This run uses the IHP SG13G2 PDK with a modified .lib file. The gates' delay, capacitance and power values were changed, so the results differ from those of the original IHP SG13G2. The other PDK files (.lef, .gds, wire RC) are unchanged.

## src/rtl/lpsa_sched_pkg.sv

```systemverilog
// Shared types, widths and the accuracy-to-mask helper for the LPSA multiplier scheduler.
package lpsa_sched_pkg;

  localparam int ACC_W  = 3;
  localparam int MASK_W = 7;
  localparam int OP_W   = 8;
  localparam int RES_W  = 16;
  localparam int CNT_W  = 4;

  typedef enum logic [1:0] {
    IDLE = 2'd0,
    WAIT = 2'd1,
    RESP = 2'd2
  } state_e;

  // Column i of the final CMA row keeps its carry when i < acc; acc=7 unmasks every column.
  function automatic logic [MASK_W-1:0] acc_to_maskb(input logic [ACC_W-1:0] acc);
    logic [MASK_W-1:0] m;
    m = '0;
    for (int i = 0; i < MASK_W; i++) begin
      m[i] = (ACC_W'(i) < acc);
    end
    return m;
  endfunction

endpackage

```

## src/rtl/lpsa_rr_arbiter.sv

```systemverilog
// Combinational round-robin arbiter: lowest requester at or above ptr wins, else lowest overall.
module lpsa_rr_arbiter #(
  parameter int NREQ = 4,
  parameter int IDW  = 2
) (
  input  logic [NREQ-1:0] req,
  input  logic [IDW-1:0]  ptr,
  output logic [NREQ-1:0] gnt_oh,
  output logic [IDW-1:0]  gnt_idx,
  output logic            gnt_any
);

  logic [IDW-1:0] hi_idx;
  logic [IDW-1:0] lo_idx;
  logic           hi_found;
  logic           lo_found;

  // Scanning downward lets the last hit be the lowest index in each region.
  always_comb begin
    hi_idx   = '0;
    lo_idx   = '0;
    hi_found = 1'b0;
    lo_found = 1'b0;
    for (int j = NREQ - 1; j >= 0; j--) begin
      if (req[j]) begin
        lo_idx   = IDW'(j);
        lo_found = 1'b1;
        if (j >= int'(ptr)) begin
          hi_idx   = IDW'(j);
          hi_found = 1'b1;
        end
      end
    end
  end

  always_comb begin
    gnt_any = lo_found;
    gnt_idx = hi_found ? hi_idx : lo_idx;
    gnt_oh  = lo_found ? (NREQ'(1) << gnt_idx) : '0;
  end

endmodule

```

## src/rtl/lpsa_mult_scheduler.sv

```systemverilog
// Time-shares one LPSA 8x8 approximate multiplier between NREQ round-robin requesters.
// Optional LPSA_SCHED_STATS_EN adds saturating completed/approximate response counters.
module lpsa_mult_scheduler
  import lpsa_sched_pkg::*;
#(
  parameter int NREQ    = 4,
  parameter int IDW     = 2,
  parameter int MUL_LAT = 1
) (
  input  logic                   clk,
  input  logic                   rst,
  input  logic [NREQ-1:0]        req_valid,
  output logic [NREQ-1:0]        req_ready,
  input  logic [OP_W*NREQ-1:0]   req_a,
  input  logic [OP_W*NREQ-1:0]   req_b,
  input  logic [ACC_W*NREQ-1:0]  req_acc,
  output logic [OP_W-1:0]        mul_a,
  output logic [OP_W-1:0]        mul_b,
  output logic [MASK_W-1:0]      mul_maskb,
  input  logic [RES_W-1:0]       mul_result,
  output logic                   rsp_valid,
  input  logic                   rsp_ready,
  output logic [IDW-1:0]         rsp_id,
  output logic [RES_W-1:0]       rsp_result
`ifdef LPSA_SCHED_STATS_EN
  ,
  output logic [15:0]            stat_ops,
  output logic [15:0]            stat_approx
`endif
);

  // Handshakes: a transfer happens on a rising edge where valid and ready are both 1.
  // Requesters hold valid and operands until their ready bit; rsp_* stay stable until rsp_ready.

  state_e               state_q, state_d;
  logic [IDW-1:0]       ptr_q, ptr_d;
  logic [OP_W-1:0]      a_q, a_d;
  logic [OP_W-1:0]      b_q, b_d;
  logic [ACC_W-1:0]     acc_q, acc_d;
  logic [CNT_W-1:0]     cnt_q, cnt_d;
  logic [IDW-1:0]       id_q, id_d;
  logic [RES_W-1:0]     res_q, res_d;

  logic [NREQ-1:0]      gnt_oh;
  logic [IDW-1:0]       gnt_idx;
  logic                 gnt_any;
  logic [OP_W-1:0]      sel_a;
  logic [OP_W-1:0]      sel_b;
  logic [ACC_W-1:0]     sel_acc;

  lpsa_rr_arbiter #(
    .NREQ (NREQ),
    .IDW  (IDW)
  ) u_arb (
    .req     (req_valid),
    .ptr     (ptr_q),
    .gnt_oh  (gnt_oh),
    .gnt_idx (gnt_idx),
    .gnt_any (gnt_any)
  );

  always_comb begin
    sel_a   = '0;
    sel_b   = '0;
    sel_acc = '0;
    for (int j = 0; j < NREQ; j++) begin
      if (gnt_oh[j]) begin
        sel_a   = req_a[j*OP_W +: OP_W];
        sel_b   = req_b[j*OP_W +: OP_W];
        sel_acc = req_acc[j*ACC_W +: ACC_W];
      end
    end
  end

  always_comb begin
    state_d   = state_q;
    ptr_d     = ptr_q;
    a_d       = a_q;
    b_d       = b_q;
    acc_d     = acc_q;
    cnt_d     = cnt_q;
    id_d      = id_q;
    res_d     = res_q;
    req_ready = '0;
    case (state_q)
      IDLE: begin
        if (gnt_any) begin
          // Nothing is offered while reset is held, so ready stays low then too.
          req_ready = gnt_oh & {NREQ{~rst}};
          a_d       = sel_a;
          b_d       = sel_b;
          acc_d     = sel_acc;
          id_d      = gnt_idx;
          ptr_d     = (gnt_idx == IDW'(NREQ - 1)) ? '0 : gnt_idx + IDW'(1);
          cnt_d     = CNT_W'(MUL_LAT);
          state_d   = WAIT;
        end
      end
      WAIT: begin
        cnt_d = cnt_q - CNT_W'(1);
        if (cnt_q == CNT_W'(1)) begin
          res_d   = mul_result;
          state_d = RESP;
        end
      end
      RESP: begin
        if (rsp_ready) begin
          state_d = IDLE;
        end
      end
      default: state_d = IDLE;
    endcase
  end

  always_ff @(posedge clk) begin
    if (rst) begin
      state_q <= IDLE;
      ptr_q   <= '0;
      a_q     <= '0;
      b_q     <= '0;
      acc_q   <= '0;
      cnt_q   <= '0;
      id_q    <= '0;
      res_q   <= '0;
    end else begin
      state_q <= state_d;
      ptr_q   <= ptr_d;
      a_q     <= a_d;
      b_q     <= b_d;
      acc_q   <= acc_d;
      cnt_q   <= cnt_d;
      id_q    <= id_d;
      res_q   <= res_d;
    end
  end

  assign mul_a      = a_q;
  assign mul_b      = b_q;
  assign mul_maskb  = acc_to_maskb(acc_q);
  assign rsp_valid  = (state_q == RESP);
  assign rsp_id     = id_q;
  assign rsp_result = res_q;

`ifdef LPSA_SCHED_STATS_EN
  logic [15:0] ops_q, ops_d;
  logic [15:0] apx_q, apx_d;

  always_comb begin
    ops_d = ops_q;
    apx_d = apx_q;
    if ((state_q == RESP) && rsp_ready) begin
      if (ops_q != 16'hFFFF) ops_d = ops_q + 16'd1;
      if ((acc_q != 3'd7) && (apx_q != 16'hFFFF)) apx_d = apx_q + 16'd1;
    end
  end

  always_ff @(posedge clk) begin
    if (rst) begin
      ops_q <= '0;
      apx_q <= '0;
    end else begin
      ops_q <= ops_d;
      apx_q <= apx_d;
    end
  end

  assign stat_ops    = ops_q;
  assign stat_approx = apx_q;
`endif

endmodule

```

## config.mk

```make
export PLATFORM = ihp-sg13g2
export DESIGN_NAME = lpsa_mult_scheduler
export DESIGN_NICKNAME = d
export VERILOG_FILES = /design/src/rtl/lpsa_sched_pkg.sv /design/src/rtl/lpsa_rr_arbiter.sv /design/src/rtl/lpsa_mult_scheduler.sv
export SDC_FILE = /design/constraint.sdc
export NUM_CORES = 1
export LEC_CHECK = 0
export BUFFER_PORTS_ARGS = -buffer_cell sg13g2_buf_1
export CORE_ASPECT_RATIO = 1.2
export CORE_MARGIN = 20
export CORE_UTILIZATION = 48
export DETAILED_ROUTE_END_ITERATION = 12
export GPL_TIMING_DRIVEN = 0
export LIB_FILES = /design/modified/sg13g2_stdcell_typ_1p20V_25C.lib
export PLACE_DENSITY = 0.83
export SLEW_MARGIN = 20
export SYNTH_ARGS = -nofsm -noshare
export SYNTH_HDL_FRONTEND = slang
export SYNTH_SLANG_ARGS = --single-unit
```

## constraint.sdc

```tcl
create_clock -name clk -period 0.82 [get_ports clk]
set_input_delay 0.082 -clock clk [delete_from_list [all_inputs] [get_ports clk]]
set_output_delay 0.082 -clock clk [all_outputs]
set_load 0.02 [all_outputs]
```

## ihp-sg13g2_excerpts/config.mk

```make
# From ihp-sg13g2/config.mk (excerpt)
# The design's config.mk overrides what is set with ?=.
export DONT_USE_CELLS += \
sg13g2_lgcp_1 \
sg13g2_sighold \
sg13g2_slgcp_1 \
sg13g2_dfrbp_2
export CORE_MARGIN ?= 17.5
export PLACE_DENSITY ?= 0.65
export MIN_ROUTING_LAYER    ?= Metal2
export MAX_ROUTING_LAYER    ?= Metal5
```

## ihp-sg13g2_excerpts/tech.lef

```lef
# From ihp-sg13g2/lef/sg13g2_tech.lef (excerpt)
LAYER Metal2
  TYPE ROUTING ;
  DIRECTION VERTICAL ;
  PITCH 0.48 ;
  WIDTH 0.20 ;
END Metal2
LAYER Metal3
  TYPE ROUTING ;
  DIRECTION HORIZONTAL ;
  PITCH 0.42 ;
  WIDTH 0.20 ;
END Metal3
LAYER Metal4
  TYPE ROUTING ;
  DIRECTION VERTICAL ;
  PITCH 0.48 ;
  WIDTH 0.20 ;
END Metal4
LAYER Metal5
  TYPE ROUTING ;
  DIRECTION HORIZONTAL ;
  PITCH 0.42 ;
  WIDTH 0.20 ;
END Metal5
# From ihp-sg13g2/lef/sg13g2_stdcell.lef (excerpt)
SITE CoreSite
  CLASS CORE ;
  SIZE 0.48 BY 3.78 ;
END CoreSite
```

## ihp-sg13g2_excerpts/setRC.tcl

```tcl
# From ihp-sg13g2/setRC.tcl (excerpt)
# Resistance in kohm and capacitance in pF, per um of wire. Final timing uses extracted values instead.
set_layer_rc -layer Metal2 -resistance 2.53519E-03 -capacitance 1.69121E-04
set_layer_rc -layer Metal3 -resistance 1.54329E-03 -capacitance 1.82832E-04
set_layer_rc -layer Metal4 -resistance 6.31424E-04 -capacitance 1.66454E-04
set_layer_rc -layer Metal5 -resistance 6.84051E-04 -capacitance 8.57431E-05
set_wire_rc -signal -resistance 2.07259E-03 -capacitance 1.73072E-04
set_wire_rc -clock -resistance 2.48603E-03 -capacitance 1.44812E-04
```

## ihp-sg13g2_excerpts/modified/cells.lib

```liberty
/* modified .lib: these are not the original PDK's values */
/* An excerpt, not the whole library; the values are the modified ones that the flow read. Cells:
   for some kinds of gate, the type with the most instances after synthesis (run 1). It also covers
   part of the worst setup path after synthesis (run 1). Delay tables are given for some arcs of
   that path, cut to the rows and columns near its slews and loads. Of an arc's conditions, only
   those that set its delay on the path are kept. Further tables are examples, with their first few
   index points only. Other cells, attributes and tables are omitted. */
/* /design/modified/sg13g2_stdcell_typ_1p20V_25C.lib (modified) */
library (sg13g2_stdcell_typ_1p20V_25C) {
  delay_model : table_lookup;
  capacitive_load_unit (1,pf);
  leakage_power_unit : "1pW";
  time_unit : "1ns";
  voltage_unit : "1V";
  nom_voltage : 1.2;
  power_lut_template (POWER_7x7ds1) {
    variable_1 : input_transition_time;
    variable_2 : total_output_net_capacitance;
  }
  lu_table_template (TIMING_DELAY_7x7ds1) {
    variable_1 : input_net_transition;
    variable_2 : total_output_net_capacitance;
  }
  power_lut_template (passive_POWER_7x1ds1) {
    variable_1 : input_transition_time;
  }
  cell (sg13g2_a21o_1) {
    area : 12.7008;
    pin (X) {
      direction : "output";
      function : "((A1*A2)+B1)";
      timing () {
        related_pin : "A1";
        timing_sense : positive_unate;
        timing_type : combinational;
        when : "!B1";
        cell_fall (TIMING_DELAY_7x7ds1) {
          index_1 ("0.0186, 0.0966");
          index_2 ("0.001, 0.0234");
          values ( \
            "0.0515375, 0.0871752", \
            "0.0682718, 0.104289" \
          );
        }
      }
    }
    pin (A1) {
      direction : "input";
      capacitance : 0.00296216;
    }
    pin (A2) {
      direction : "input";
      capacitance : 0.00306;
    }
    pin (B1) {
      direction : "input";
      capacitance : 0.00286848;
    }
  }
  cell (sg13g2_a21oi_1) {
    area : 9.072;
    cell_leakage_power : 117.911;
    pin (Y) {
      direction : "output";
      function : "!((A1*A2)+B1)";
      internal_power () {
        related_pin : "B1";
        rise_power (POWER_7x7ds1) {
          index_1 ("0.0186, 0.0966");
          index_2 ("0.001, 0.0234, 0.039");
          values ( \
            "0.00138901, 0.00166615, 0.00164058", \
            "0.00135219, 0.00151201, 0.00154175" \
          );
        }
      }
    }
    pin (A1) {
      direction : "input";
      capacitance : 0.00328517;
    }
    pin (A2) {
      direction : "input";
      capacitance : 0.00332394;
    }
    pin (B1) {
      direction : "input";
      capacitance : 0.00313734;
    }
  }
  cell (sg13g2_a221oi_1) {
    area : 14.5152;
    pin (Y) {
      direction : "output";
      function : "!((A1*A2)+(B1*B2)+C1)";
      timing () {
        related_pin : "B1";
        timing_sense : negative_unate;
        timing_type : combinational;
        when : "(A1 * !A2 * B2 * !C1)";
        cell_rise (TIMING_DELAY_7x7ds1) {
          index_1 ("0.0186, 0.0966");
          index_2 ("0.001, 0.0234");
          values ( \
            "0.0534439, 0.16589", \
            "0.0683788, 0.182532" \
          );
        }
      }
    }
    pin (A1) {
      direction : "input";
      capacitance : 0.00323354;
    }
    pin (A2) {
      direction : "input";
      capacitance : 0.00327269;
    }
    pin (B1) {
      direction : "input";
      capacitance : 0.00318774;
    }
    pin (B2) {
      direction : "input";
      capacitance : 0.00329244;
    }
    pin (C1) {
      direction : "input";
      capacitance : 0.00311293;
    }
  }
  cell (sg13g2_and2_1) {
    area : 9.072;
    cell_leakage_power : 288.981;
    pin (X) {
      direction : "output";
      function : "(A*B)";
      timing () {
        related_pin : "A";
        timing_sense : positive_unate;
        timing_type : combinational;
        cell_rise (TIMING_DELAY_7x7ds1) {
          index_1 ("0.0186, 0.0966, 0.174");
          index_2 ("0.001, 0.0234, 0.039");
          values ( \
            "0.051712, 0.105364, 0.139452", \
            "0.07682, 0.131231, 0.16526", \
            "0.0932966, 0.148352, 0.182557" \
          );
        }
      }
    }
    pin (A) {
      direction : "input";
      capacitance : 0.00259341;
    }
    pin (B) {
      direction : "input";
      capacitance : 0.00258684;
    }
  }
  cell (sg13g2_buf_1) {
    area : 7.2576;
    cell_leakage_power : 229.459;
    pin (X) {
      direction : "output";
      function : "A";
    }
    pin (A) {
      direction : "input";
      capacitance : 0.00187861;
    }
  }
  cell (sg13g2_buf_2) {
    area : 9.072;
    pin (X) {
      direction : "output";
      function : "A";
      timing () {
        related_pin : "A";
        timing_sense : positive_unate;
        timing_type : combinational;
        cell_rise (TIMING_DELAY_7x7ds1) {
          index_1 ("0.0186, 0.0966");
          index_2 ("0.001, 0.0468");
          values ( \
            "0.0448546, 0.100962", \
            "0.0748067, 0.131778" \
          );
        }
        cell_fall (TIMING_DELAY_7x7ds1) {
          index_1 ("0.0186, 0.0966");
          index_2 ("0.001, 0.0468");
          values ( \
            "0.0488382, 0.0980544", \
            "0.077863, 0.128119" \
          );
        }
      }
    }
    pin (A) {
      direction : "input";
      capacitance : 0.00217399;
    }
  }
  cell (sg13g2_buf_4) {
    area : 14.5152;
    pin (X) {
      direction : "output";
      function : "A";
      timing () {
        related_pin : "A";
        timing_sense : positive_unate;
        timing_type : combinational;
        cell_rise (TIMING_DELAY_7x7ds1) {
          index_1 ("0.0186, 0.0966");
          index_2 ("0.001, 0.0936");
          values ( \
            "0.0566902, 0.117178", \
            "0.0900496, 0.151483" \
          );
        }
      }
    }
    pin (A) {
      direction : "input";
      capacitance : 0.00307278;
    }
  }
  cell (sg13g2_dfrbpq_1) {
    area : 48.9888;
    cell_leakage_power : 1056.77;
    pin (Q) {
      direction : "output";
      function : "IQ";
      timing () {
        related_pin : "CLK";
        timing_sense : non_unate;
        timing_type : rising_edge;
        cell_fall (TIMING_DELAY_7x7ds1) {
          index_1 ("0.0186, 0.0966");
          index_2 ("0.001, 0.0234");
          values ( \
            "0.118799, 0.161021", \
            "0.147758, 0.190077" \
          );
        }
      }
    }
    pin (CLK) {
      direction : "input";
      capacitance : 0.00276968;
      internal_power () {
        rise_power (passive_POWER_7x1ds1) {
          index_1 ("0.0186, 0.0966, 0.174");
          values ( \
            "0.0102735, 0.00991427, 0.00993882" \
          );
        }
      }
    }
    pin (D) {
      direction : "input";
      capacitance : 0.00141962;
    }
    pin (RESET_B) {
      direction : "input";
      capacitance : 0.00508666;
    }
    ff (IQ,IQN) {
      clear : "RESET_B'";
      clocked_on : "CLK";
      next_state : "D";
    }
  }
  cell (sg13g2_inv_1) {
    area : 5.4432;
    cell_leakage_power : 93.2447;
    pin (Y) {
      direction : "output";
      function : "!(A)";
      timing () {
        related_pin : "A";
        timing_sense : negative_unate;
        timing_type : combinational;
        cell_rise (TIMING_DELAY_7x7ds1) {
          index_1 ("0.0186, 0.0966, 0.174");
          index_2 ("0.001, 0.0234");
          values ( \
            "0.0148066, 0.0611258", \
            "0.02868, 0.0917129", \
            "0.0356107, 0.115942" \
          );
        }
      }
    }
    pin (A) {
      direction : "input";
      capacitance : 0.0030395;
    }
  }
  cell (sg13g2_mux2_1) {
    area : 18.144;
    cell_leakage_power : 490.215;
    pin (X) {
      direction : "output";
      function : "(!S*A0)+(S*A1)";
      timing () {
        related_pin : "A0";
        timing_sense : positive_unate;
        timing_type : combinational;
        cell_rise (TIMING_DELAY_7x7ds1) {
          index_1 ("0.0186, 0.0966, 0.174");
          index_2 ("0.001, 0.0234");
          values ( \
            "0.0528785, 0.100146", \
            "0.0766482, 0.124138", \
            "0.0928234, 0.140911" \
          );
        }
      }
    }
    pin (A0) {
      direction : "input";
      capacitance : 0.00311422;
    }
    pin (A1) {
      direction : "input";
      capacitance : 0.00323076;
    }
    pin (S) {
      direction : "input";
      capacitance : 0.00565635;
    }
  }
  cell (sg13g2_nand2_1) {
    area : 7.2576;
    cell_leakage_power : 156.804;
    pin (Y) {
      direction : "output";
      function : "!(A*B)";
      timing () {
        related_pin : "A";
        timing_sense : negative_unate;
        timing_type : combinational;
        cell_rise (TIMING_DELAY_7x7ds1) {
          index_1 ("0.0186, 0.0966");
          index_2 ("0.001, 0.0234");
          values ( \
            "0.0195375, 0.0746999", \
            "0.0375868, 0.111381" \
          );
        }
      }
    }
    pin (A) {
      direction : "input";
      capacitance : 0.00303023;
    }
    pin (B) {
      direction : "input";
      capacitance : 0.00312703;
    }
  }
  cell (sg13g2_nor2b_1) {
    area : 9.072;
    cell_leakage_power : 152.402;
    pin (Y) {
      direction : "output";
      function : "!(A+!B_N)";
      timing () {
        related_pin : "B_N";
        timing_sense : positive_unate;
        timing_type : combinational;
        cell_rise (TIMING_DELAY_7x7ds1) {
          index_1 ("0.0186, 0.0966, 0.174");
          index_2 ("0.001, 0.0234, 0.039");
          values ( \
            "0.0682961, 0.193039, 0.278344", \
            "0.100158, 0.225136, 0.310703", \
            "0.12064, 0.24579, 0.331326" \
          );
        }
      }
    }
    pin (A) {
      direction : "input";
      capacitance : 0.00333277;
    }
    pin (B_N) {
      direction : "input";
      capacitance : 0.00258316;
    }
  }
  cell (sg13g2_o21ai_1) {
    area : 9.072;
    cell_leakage_power : 220.354;
    pin (Y) {
      direction : "output";
      function : "!((A1+A2)*B1)";
      timing () {
        related_pin : "A1";
        timing_sense : negative_unate;
        timing_type : combinational;
        cell_rise (TIMING_DELAY_7x7ds1) {
          index_1 ("0.0186, 0.0966, 0.174");
          index_2 ("0.001, 0.0234");
          values ( \
            "0.0454522, 0.152066", \
            "0.0648368, 0.174102", \
            "0.0774411, 0.19296" \
          );
        }
      }
      internal_power () {
        related_pin : "B1";
        rise_power (POWER_7x7ds1) {
          index_1 ("0.0186, 0.0966");
          index_2 ("0.001, 0.0234");
          values ( \
            "0.00172614, 0.00224959", \
            "0.00156982, 0.00200902" \
          );
        }
      }
    }
    pin (A1) {
      direction : "input";
      capacitance : 0.00310183;
    }
    pin (A2) {
      direction : "input";
      capacitance : 0.00307335;
    }
    pin (B1) {
      direction : "input";
      capacitance : 0.00295286;
    }
  }
  cell (sg13g2_or2_1) {
    area : 9.072;
    cell_leakage_power : 212.556;
    pin (X) {
      direction : "output";
      function : "(A+B)";
      timing () {
        related_pin : "A";
        timing_sense : positive_unate;
        timing_type : combinational;
        cell_rise (TIMING_DELAY_7x7ds1) {
          index_1 ("0.0186, 0.0966, 0.174");
          index_2 ("0.001, 0.0234, 0.039");
          values ( \
            "0.0326927, 0.0709578, 0.0961489", \
            "0.0542476, 0.0928162, 0.118038", \
            "0.0681483, 0.107221, 0.132419" \
          );
        }
      }
    }
    pin (A) {
      direction : "input";
      capacitance : 0.00301187;
    }
    pin (B) {
      direction : "input";
      capacitance : 0.00280249;
    }
  }
  cell (sg13g2_tiehi) {
    area : 7.2576;
    cell_leakage_power : 94.0671;
    pin (L_HI) {
      direction : "output";
      function : "1";
    }
  }
}
```

The following results are with the modified .lib, not the original.
### Cells and area after synthesis (run 1), for the excerpt's cell types

Cells by type
* dfrbpq_1: number 45, area of all instances 2204.5 um^2
* a21oi_1: number 44, area of all instances 399.2 um^2
* nand2_1: number 37, area of all instances 268.5 um^2
* o21ai_1: number 30, area of all instances 272.2 um^2
* a221oi_1: number 22, area of all instances 319.3 um^2
* buf_1: number 11, area of all instances 79.8 um^2
* nor2b_1: number 10, area of all instances 90.7 um^2
* inv_1: number 10, area of all instances 54.4 um^2
* a21o_1: number 7, area of all instances 88.9 um^2
* and2_1: number 7, area of all instances 63.5 um^2
* buf_2: number 7, area of all instances 63.5 um^2
* or2_1: number 3, area of all instances 27.2 um^2
* buf_4: number 2, area of all instances 29.0 um^2
* mux2_1: number 1, area of all instances 18.1 um^2
* tiehi: number 1, area of all instances 7.3 um^2
* other types (14): number 54, area of all instances 650.6 um^2
* all cells: number 291, area of all instances 4636.9 um^2

### Slew, load and delay along the worst setup path after synthesis (run 1)

OpenSTA, ideal clock, no wires.

* kind: reg-to-output
* launch clock arrival: 0.0000 ns

Arcs
* dfrbpq_1: arc CLK->Q, edge in and out rise->fall, slew at the input 0.0000 ns, fanout 3, load 0.0084 pF, arc delay 0.1258 ns
* buf_2: arc A->X, edge in and out fall->fall, slew at the input 0.0274 ns, fanout 10, load 0.0298 pF, arc delay 0.0832 ns
* a21o_1: arc A1->X, edge in and out fall->fall, slew at the input 0.0460 ns, fanout 1, load 0.0032 pF, arc delay 0.0609 ns
* a221oi_1: arc B1->Y, edge in and out fall->rise, slew at the input 0.0157 ns, fanout 1, load 0.0022 pF, arc delay 0.0590 ns
* buf_2: arc A->X, edge in and out rise->rise, slew at the input 0.0551 ns, fanout 10, load 0.0332 pF, arc delay 0.0987 ns
* buf_4: arc A->X, edge in and out rise->rise, slew at the input 0.0627 ns, fanout 10, load 0.0326 pF, arc delay 0.0963 ns
* nor2b_1: arc B_N->Y, edge in and out rise->rise, slew at the input 0.0404 ns, fanout 1, load 0.0200 pF, arc delay 0.1831 ns

* data arrival time: 0.7069 ns
* required time: 0.7380 ns
* slack: 0.0311 ns

The following results are with the modified .lib, not the original.
==> impl_metrics.ini, run 1 <==
[cells_and_area]
finish.net_count = 642
most-common-layout-cells = sg13g2_buf_1 (177), sg13g2_tiehi (45), sg13g2_a21oi_1 (44), sg13g2_dfrbpq_1 (41), sg13g2_nand2_1 (35)
layout_commonest_cell = sg13g2_buf_1
antenna-diode-count = 0
final_core_utilization = 0.774
layout-area-overhead-vs-synth_pct = 52.0
drive_gt1_frac = 0.138
final_design_area_no_fill_sq_mm = 0.00705
fillCellCount = 400

[sta]
setup_total_negative_slack_ps = -2610
fin_worst_hold_slack_ps = 27.7
fin_crit_sh = 1.27
pins_over_their_fanout_limit = 0
slew_headroom = 0.925
finalCriticalPeriod_ps = 1040
finalWorstSetupSlack_ps = -223
achievable-frequency_ghz = 0.959
worstMarginPinSlew_ps = 188
setup_repair_after_global_routing_missed_its_margin = yes
final-max-slew-violation-count = 0
finalSetupViolations = 21
final_hold_viol_count = 0
fin_worst_skew_ps = 8.91

[global_routing]
maximum_number_of_pins_on_one_net_before_global_route_repair = 9
grt_usage = 0.103
grt.overflow.total = 0
antenna_found_initial = 0
grt_first_pass_wirelength_microns = 21500
first_global_vias = 2970

[synth]
netlist_area_sq_mm = 0.00464
synth-warning-count = 1
main_flop_type_after_synthesis = sg13g2_dfrbpq_1
synthesis.instances = 291
synth.distinct_cells = 29
synth_sequential_area_ratio = 0.475
synth_area_per_cell_sq_um = 15.9
ys_seq_elements = 45

[worst_setup_path]
worst_r2r_path_depth = 13
worst-r2r-setup-slack_ps = -220
cp.required_ps = 740
setup.worst_path.start_class = register
timing.critical_path.to_type = output pin
critical_path_class = reg -> out
worstPathArrival_ps = 960
critical_path.max_fanout = 4

[die]
design.portCount = 145
std_cell_rows = 27
die-area_sq_mm = 0.0192
die_h_microns = 148
taps = 0
core-area_sq_mm = 0.00911
initial_cell_density_of_the_core = 0.509
dieWidth_microns = 130

[power]
switching_share = 0.262
worst_ir_drop_vdd_mv = 7.48
cellInternalPower_mw = 4.37
total_switching_power_mw = 1.56
power_frac_comb = 0.304
static-leakage-power_nw = 322
power.share.clock = 0.161
sequentialPowerShare = 0.535
total_power_per_unit_cell_area_mw_per_mm2 = 841

[routing]
wl_per_cell_microns = 28.9
wirelength_microns = 15700
drtIter0Drc = 377
drt-vias-per-instance = 6.01
dr_total_vias = 3268
drt-pass1-iter-count = 4
antenna_violating_nets_post_route = 0
drc_errors = 0

[placed_design]
place.port_buffers = 141
placed_cell_area_sq_mm = 0.00612
pre_cts_ws_ps = -385
gpl.final_weighted_congestion = 0.619
post-dp-hpwl_microns = 11200

[hold_path]
worst_hold_path.num_cells = 3
worstHoldPathType = in -> reg

[outcome]
run_status = finished with violations
violations_in_the_final_reports = negative setup slack

[job]
max_cap_violations = 0

[clock_tree]
clkTransAtPathRegs_ps = 40
clockBufferDepth = 2
worstSkewPairLatency_ps = 180
cts_tree = done
cts_num_sinks = 45
clock_tree.htree_level_count = 3
clock-root-buffer = sg13g2_buf_4
numCtsBuffers = 9
[synth_stat cells, types with 5 or more instances]
| master | n | share of area |
|---|---|---|
| sg13g2_buf_2 | 7 | 0.014 |
| sg13g2_a21o_1 | 7 | 0.019 |
| sg13g2_dfrbpq_1 | 45 | 0.48 |
| sg13g2_nand2b_1 | 5 | 0.0098 |
| sg13g2_buf_1 | 11 | 0.017 |
| sg13g2_nand2_1 | 37 | 0.058 |
| sg13g2_nor2b_1 | 10 | 0.020 |
| sg13g2_a22oi_1 | 20 | 0.047 |
| sg13g2_a221oi_1 | 22 | 0.069 |
| sg13g2_a21oi_1 | 44 | 0.086 |
| sg13g2_inv_1 | 10 | 0.012 |
| sg13g2_o21ai_1 | 30 | 0.059 |
| sg13g2_nor2_1 | 8 | 0.013 |
| sg13g2_and2_1 | 7 | 0.014 |
[power by group through the flow]
stage          logic (mW)  clock network, mW  registers, mW
2_1_floorplan       0.683                  0           3.27
3_3_place_gp         1.20                  0           3.18
3_5_place_dp         1.28                  0           3.19
4_1_cts              1.60              0.943           3.16
5_1_grt              1.92               1.06           3.19
6_report             1.80              0.952           3.17
[kinds of logic (layout without fill, tap and decap cells)]
| logic type | count (synthesis) | count (layout) | share of synthesized area |
|---|---|---|---|
| flip-flops | 45 | 45 | 0.475 |
| multiplexers | 1 | 1 | 0.00391 |
| other | 1 | 45 | 0.00157 |
| AO/OA/AOI/OAI | 123 | 123 | 0.280 |
| AND/OR/NAND/NOR | 86 | 86 | 0.160 |
| buffers and inverters | 35 | 244 | 0.0790 |
[worst paths after layout]
path                    endpoint      startpoint
hold reg to reg   rsp_result[15]  rsp_result[15]
hold / removal     rsp_result[3]   mul_result[3]
setup reg to reg        mul_b[3]        ptr_q[1]
setup / recovery    req_ready[1]        ptr_q[1]
[per-layer routing]
metal	up-vias	global-route usage	wire length, microns
Metal5	-	0	31
Metal4	3	0.00225	1540
Metal3	201	0.137	5880
Metal2	1507	0.298	8300
Metal1	1557	-	-
[registers in the layout (all words and copies together) (netlist names)]
name	count
mul_b	8
ptr_q	2
state_q	2
rsp_id	2
rsp_result	16
cnt_q	4
acc_q	3
mul_a	8
[per-stage QoR]
step,cells,power [mW]
global placement,476,4.38
global route,544,6.17
CTS,529,5.70
finish,544,5.93
detailed placement,495,4.47
floorplan,335,3.95
[repair_timing]
action	CTS	global route
setup endpoints to repair	32	34
endpoints found under the hold margin	0	0
pin swaps	19	14
gates resized for setup	57	30
setup buffers	25	19
hold buffers	0	0
[final cells by class]
class	count	area [sq um]	share of cell area
Tie cell	45	327	0.0463
Inverter	10	56.2	0.00798
Buffer	22	377	0.0535
Multi-Input combinational cell	210	2090	0.296
Clock buffer	9	131	0.0185
Clock inverter	3	16.3	0.00232
Timing Repair Buffer	200	1840	0.261
Sequential cell	45	2210	0.314
[worst max-delay path, cell delays in order, from the launching register on]
cell and delay (ps):
sg13g2_dfrbpq_2 150, sg13g2_buf_8 60, sg13g2_a21o_1 60, sg13g2_a221oi_1 80
sg13g2_buf_2 90, sg13g2_buf_8 60, sg13g2_buf_8 50, sg13g2_buf_8 50
sg13g2_nor2b_2 110, sg13g2_buf_8 80
(Power assumes the default switching activity.)
==> run 2, diff against run 1 <==
- CORE_MARGIN: 20 -> default
The following results are with the modified .lib, not the original.
==> run 2 against run 1 <==
The run still ends with negative setup slack unresolved. Cell area rose by 0.31%. First-iteration DRC count fell by 33%. Worst setup slack got worse by 29 ps. Wire length fell by 8.1%. Die area fell by 7.1%. Count of clock-buffer cells in the layout did not move.
==> impl_metrics.ini, run 2 (synthesis results as in run 1) <==
[clock_tree]
clock-root-buffer = sg13g2_buf_4
worstSkewPairLatency_ps = 170
clkTransAtPathRegs_ps = 40
numCtsBuffers = 9
cts_num_sinks = 45
clockBufferDepth = 2
cts_tree = done
clock_tree.htree_level_count = 3

[worst_setup_path]
worstPathArrival_ps = 990
crit_path_max_incr_delay_ps = 160
timing.critical_path.to_type = output pin
cp.required_ps = 740
critical_path_class = reg -> out
critical_path.max_fanout = 8
critPathMostFrequentCell = sg13g2_buf_8
critical-path-slowest-cell = sg13g2_dfrbpq_2
critical_path.cell_chain = buf_8 > buf_8 > buf_1 > buf_8 > nand2_2 > a21oi_2 > a21o_1 > buf_8 > buf_16 > nor2b_1 > buf_2
setup.worst_path.start_class = register

[global_routing]
grt_first_pass_wirelength_microns = 20800
maximum_number_of_pins_on_one_net_before_global_route_repair = 9
first_global_vias = 2923
antenna_found_initial = 0
grt.overflow.total = 0
grt_usage = 0.107

[cells_and_area]
final_core_utilization = 0.748
largest_register_ffs = 16
fillCellCount = 431
final-instance-count-excl-fill = 538
antenna-diode-count = 0
layout_commonest_cell = sg13g2_buf_1
layout-area-overhead-vs-synth_pct = 52.5
most-common-layout-cells = sg13g2_buf_1 (170), sg13g2_tiehi (45), sg13g2_a21oi_1 (42), sg13g2_dfrbpq_1 (41), sg13g2_nand2_1 (36)
finish.net_count = 636
drive_gt1_frac = 0.136
final_design_area_no_fill_sq_mm = 0.00707

[placed_design]
placed_cell_area_sq_mm = 0.00612
post-place-cells = 495
post-dp-hpwl_microns = 10800
place.port_buffers = 141
gpl.final_weighted_congestion = 0.575

[sta]
fin_worst_skew_ps = 4.70
final-max-slew-violation-count = 0
slew_headroom = 0.921
finalSetupViolations = 25
worstMarginPinSlew_ps = 198
fin_crit_sh = 1.31
finalWorstSetupSlack_ps = -252
achievable-frequency_ghz = 0.933
setup_repair_after_global_routing_missed_its_margin = yes
finalCriticalPeriod_ps = 1070
setup_total_negative_slack_ps = -3070
final_hold_viol_count = 0
pins_over_their_fanout_limit = 0

[die]
die_h_microns = 143
dieWidth_microns = 125
core-area_sq_mm = 0.00945
std_cell_rows = 28
die-area_sq_mm = 0.0178
taps = 0
initial_cell_density_of_the_core = 0.491
design.portCount = 145

[routing]
wl_per_cell_microns = 26.9
drt-vias-per-instance = 5.80
metal4_length_microns = 1090
antenna_violating_nets_post_route = 0
wl_metal2_microns = 7610
metal3_length_microns = 5750
wirelength_microns = 14500
dr_total_vias = 3122
drtIter0Drc = 252
drt-pass1-iter-count = 4
drc_errors = 0

[power]
static-leakage-power_nw = 359
worst_ir_drop_vdd_mv = 7.41
total_power_per_unit_cell_area_mw_per_mm2 = 839

[outcome]
run_status = finished with violations
violations_in_the_final_reports = negative setup slack

[job]
max_cap_violations = 0

[hold_path]
worstHoldPathType = in -> reg
==> run 2: final timing paths <==
kind                   from              to  slack, ps  depth (start not counted)
max                ptr_q[1]    req_ready[0]       -250                         11
min reg2reg   rsp_result[3]   rsp_result[3]        210                          2
min          mul_result[15]  rsp_result[15]         30                          3
max reg2reg        ptr_q[1]        mul_b[1]       -190                         13
==> run 2: layer usage <==
| layer | GRT usage | share of wire |
|---|---|---|
| Metal2 | 0.313 | 0.53 |
| Metal4 | 0 | 0.075 |
| Metal5 | 0 | 0.0011 |
| Metal3 | 0.140 | 0.40 |
==> run 2: where the power goes <==
group          switching [mW]  total (mW)  internal (mW)
sequential              0.101        3.17           3.06
clock                   0.490       0.937          0.447
combinational           0.922        1.83          0.904
total                    1.51        5.93           4.42
==> run 2: worst max-delay path, delay by kind of cell, from the launching register on <==
family | cells | cell delay, ps
simple gates | 2 | 130
flops | 1 | 160
compound gates | 2 | 80
buf+inv | 7 | 440
==> run 2: cell type report <==
cell class / count / area, sq um / area share
Multi-Input combinational cell: 210 / 2080 / 0.295
Tie cell: 45 / 327 / 0.0462
Buffer: 24 / 430 / 0.0608
Clock inverter: 3 / 16.3 / 0.00231
Timing Repair Buffer: 192 / 1820 / 0.257
Inverter: 10 / 56.2 / 0.00795
Clock buffer: 9 / 131 / 0.0185
Sequential cell: 45 / 2210 / 0.313
==> run 2: through the flow <==
step | power [mW] | hold WS, ps | worst slack (ps)
floorplan | 3.95 | 154 | 31.1
global placement | 4.37 | 200 | -67.7
detailed placement | 4.47 | 204 | -428
CTS | 5.73 | 22.1 | -229
global route | 6.19 | 18.7 | -293
finish | 5.93 | 28.2 | -252
==> run 2: what timing repair did <==
| item | in CTS | in global routing |
|---|---|---|
| pin swaps | 7 | 9 |
| resized for setup | 58 | 26 |
| setup endpoints to repair | 33 | 35 |
| hold buffers | 0 | 0 |
| setup buffers | 21 | 11 |
==> run 3, diff against run 2 <==
- PLACE_DENSITY: 0.83 -> default
- PLACE_DENSITY_LB_ADDON: default -> 0.05
- REMOVE_ABC_BUFFERS: default -> 1
The following results are with the modified .lib, not the original.
==> run 3 against run 2 <==
The flow still finishes with violations (negative setup slack). Sequential cell count did not move. Via count fell by 6.1%. First-iteration DRC count fell by 21%. Maximum frequency rose by 24%. Sequential power barely moved. Cell count fell by 0.74%. Cell area fell by 6.2%. Critical endpoint is now req_ready[1]. Clock skew fell by 2.6 ps. Largest power group unchanged.
==> impl_metrics.ini, run 3 (synthesis results as in run 1) <==
[placed_design]
post-dp-hpwl_microns = 10600
gpl.final_weighted_congestion = 0.564
place.port_buffers = 144
post-place-cells = 488

[die]
core-area_sq_mm = 0.00945
std_cell_rows = 28
initial_cell_density_of_the_core = 0.491
die_h_microns = 143
taps = 0
die-area_sq_mm = 0.0178
dieWidth_microns = 125
design.portCount = 145

[sta]
fin_worst_skew_ps = 2.11
pins_over_their_fanout_limit = 0
achievable-frequency_ghz = 1.16
finalWorstSetupSlack_ps = -43.9
slew_headroom = 0.921
fin_crit_sh = 1.05
final-max-slew-violation-count = 0
finalCriticalPeriod_ps = 864
finalSetupViolations = 3
final_hold_viol_count = 0
setup_total_negative_slack_ps = -109
worstMarginPinSlew_ps = 199
setup_repair_after_global_routing_missed_its_margin = yes

[power]
static-leakage-power_nw = 350
switching_share = 0.255
power_frac_comb = 0.269
power.share.clock = 0.164
cellInternalPower_mw = 4.16
sequentialPowerShare = 0.568
worst_ir_drop_vdd_mv = 7.64
post-layout-total-power_mw = 5.58
total_switching_power_mw = 1.42
total_power_per_unit_cell_area_mw_per_mm2 = 841

[clock_tree]
clkTransAtPathRegs_ps = 30
cts-hold-fix-buffers = 0
cts_tree = done
numCtsBuffers = 9
clockBufferDepth = 2
clock-root-buffer = sg13g2_buf_4
worstSkewPairLatency_ps = 170
clock_tree.htree_level_count = 3
cts_num_sinks = 45

[hold_path]
worst_hold_startpoint = mul_result[5]
min_delay_worst_endpoint = rsp_result[5]
worstHoldPathType = in -> reg
worst_hold_path.num_cells = 3

[routing]
wl_per_cell_microns = 25.6
drt-pass1-iter-count = 4
dr_total_vias = 2932
wirelength_microns = 13700
drtIter0Drc = 198
drc_errors = 0
antenna_violating_nets_post_route = 0
drt-vias-per-instance = 5.49

[outcome]
run_status = finished with violations
violations_in_the_final_reports = negative setup slack

[global_routing]
first_global_vias = 2886
grt_first_pass_wirelength_microns = 19800
grt.overflow.total = 0
maximum_number_of_pins_on_one_net_before_global_route_repair = 9
antenna_found_initial = 0
grt_usage = 0.103

[worst_setup_path]
worst-r2r-setup-slack_ps = 30
regToRegStartpoint = ptr_q[1]
timing.critical_path.to_type = output pin
setup.worst_path.start_class = register
rr_endpoint = mul_b[1]
worstPathArrival_ps = 780
critical_path_class = reg -> out
cp.required_ps = 740
critical_path.max_fanout = 4
worst_r2r_path_depth = 8

[cells_and_area]
final-instance-count-excl-fill = 534
finish.net_count = 632
seqCellArea_sq_mm = 0.00222
multiInputGateArea_sq_mm = 0.00208
layout-area-overhead-vs-synth_pct = 43.0
most-common-layout-cells = sg13g2_buf_1 (185), sg13g2_tiehi (45), sg13g2_a21oi_1 (44), sg13g2_dfrbpq_1 (39), sg13g2_nand2_1 (35)
largest_register_ffs = 16
fillCellCount = 517
layout_commonest_cell = sg13g2_buf_1
drive_gt1_frac = 0.110
antenna-diode-count = 0

[job]
max_cap_violations = 0
## run 3: cell count changes in the layout (fill, tap and decap cells not counted), moves of 3 or more
cell           change
sg13g2_buf_1      +15
sg13g2_buf_8      -10
sg13g2_buf_16      -7
sg13g2_buf_2       -5
sg13g2_buf_4       +3
## run 3: timing repair
| action | in CTS | in global routing |
|---|---|---|
| gates cloned | 0 | 0 |
| pin swaps | 3 | 8 |
| setup buffers | 11 | 28 |
| endpoints found under the setup margin | 38 | 35 |
| gates resized for setup | 41 | 28 |
## run 3: metrics by stage
stage                     utilization  instance area, sq um  setup slack [ps]  hold WS (ps)
after floorplan                     -                  4640              -142           118
after global placement          0.602                  5690              -473           200
after detailed placement        0.628                  5940              -317           202
after CTS                       0.666                  6290             -70.4          20.9
after global routing            0.702                  6630             -92.2          15.8
final                           0.702                  6630             -43.9          29.2
## run 3: final cells by class
cell class              instances  area share
inverters                      10     0.00903
tie cells                      45      0.0492
clock inverters                 3     0.00246
clock buffers                   9      0.0197
flip-flops and latches         45       0.334
repair buffers                212       0.271
multi-input cells             210       0.314
## run 3: critical path, cell delays in order, from the launching register on
cell	delay [ps]
sg13g2_dfrbpq_2	150
sg13g2_buf_8	60
sg13g2_buf_1	50
sg13g2_a221oi_1	100
sg13g2_buf_8	80
sg13g2_nor2b_2	100
sg13g2_buf_8	70
## run 3: layer usage
layer   share of wire  wire (microns)  global-route usage
Metal2           0.54            7410               0.280
Metal3           0.42            5750               0.150
Metal4          0.036             493                   0
Metal5              0               0                   0
## run 3: how the worst max path moves through the flow
stage                 start            to  slack (ps)  depth (start not counted)
2_1_floorplan      ptr_q[1]  req_ready[1]        -140                          3
3_3_place_gp   req_valid[0]  req_ready[1]        -470                          5
3_5_place_dp   req_valid[0]      cnt_q[2]        -320                          8
4_1_cts            ptr_q[1]  req_ready[1]         -70                          6
5_1_grt            ptr_q[1]  req_ready[1]         -90                          6
6_report           ptr_q[1]  req_ready[1]         -40                          6
## run 3: power groups by stage
stage | sequential [mW] | clock, mW | combinational, mW
after floorplan | 3.29 | 0 | 0.540
after global placement | 3.19 | 0 | 1.07
after detailed placement | 3.19 | 0 | 1.20
after CTS | 3.17 | 0.936 | 1.32
after global routing | 3.18 | 1.02 | 1.65
final | 3.17 | 0.912 | 1.50
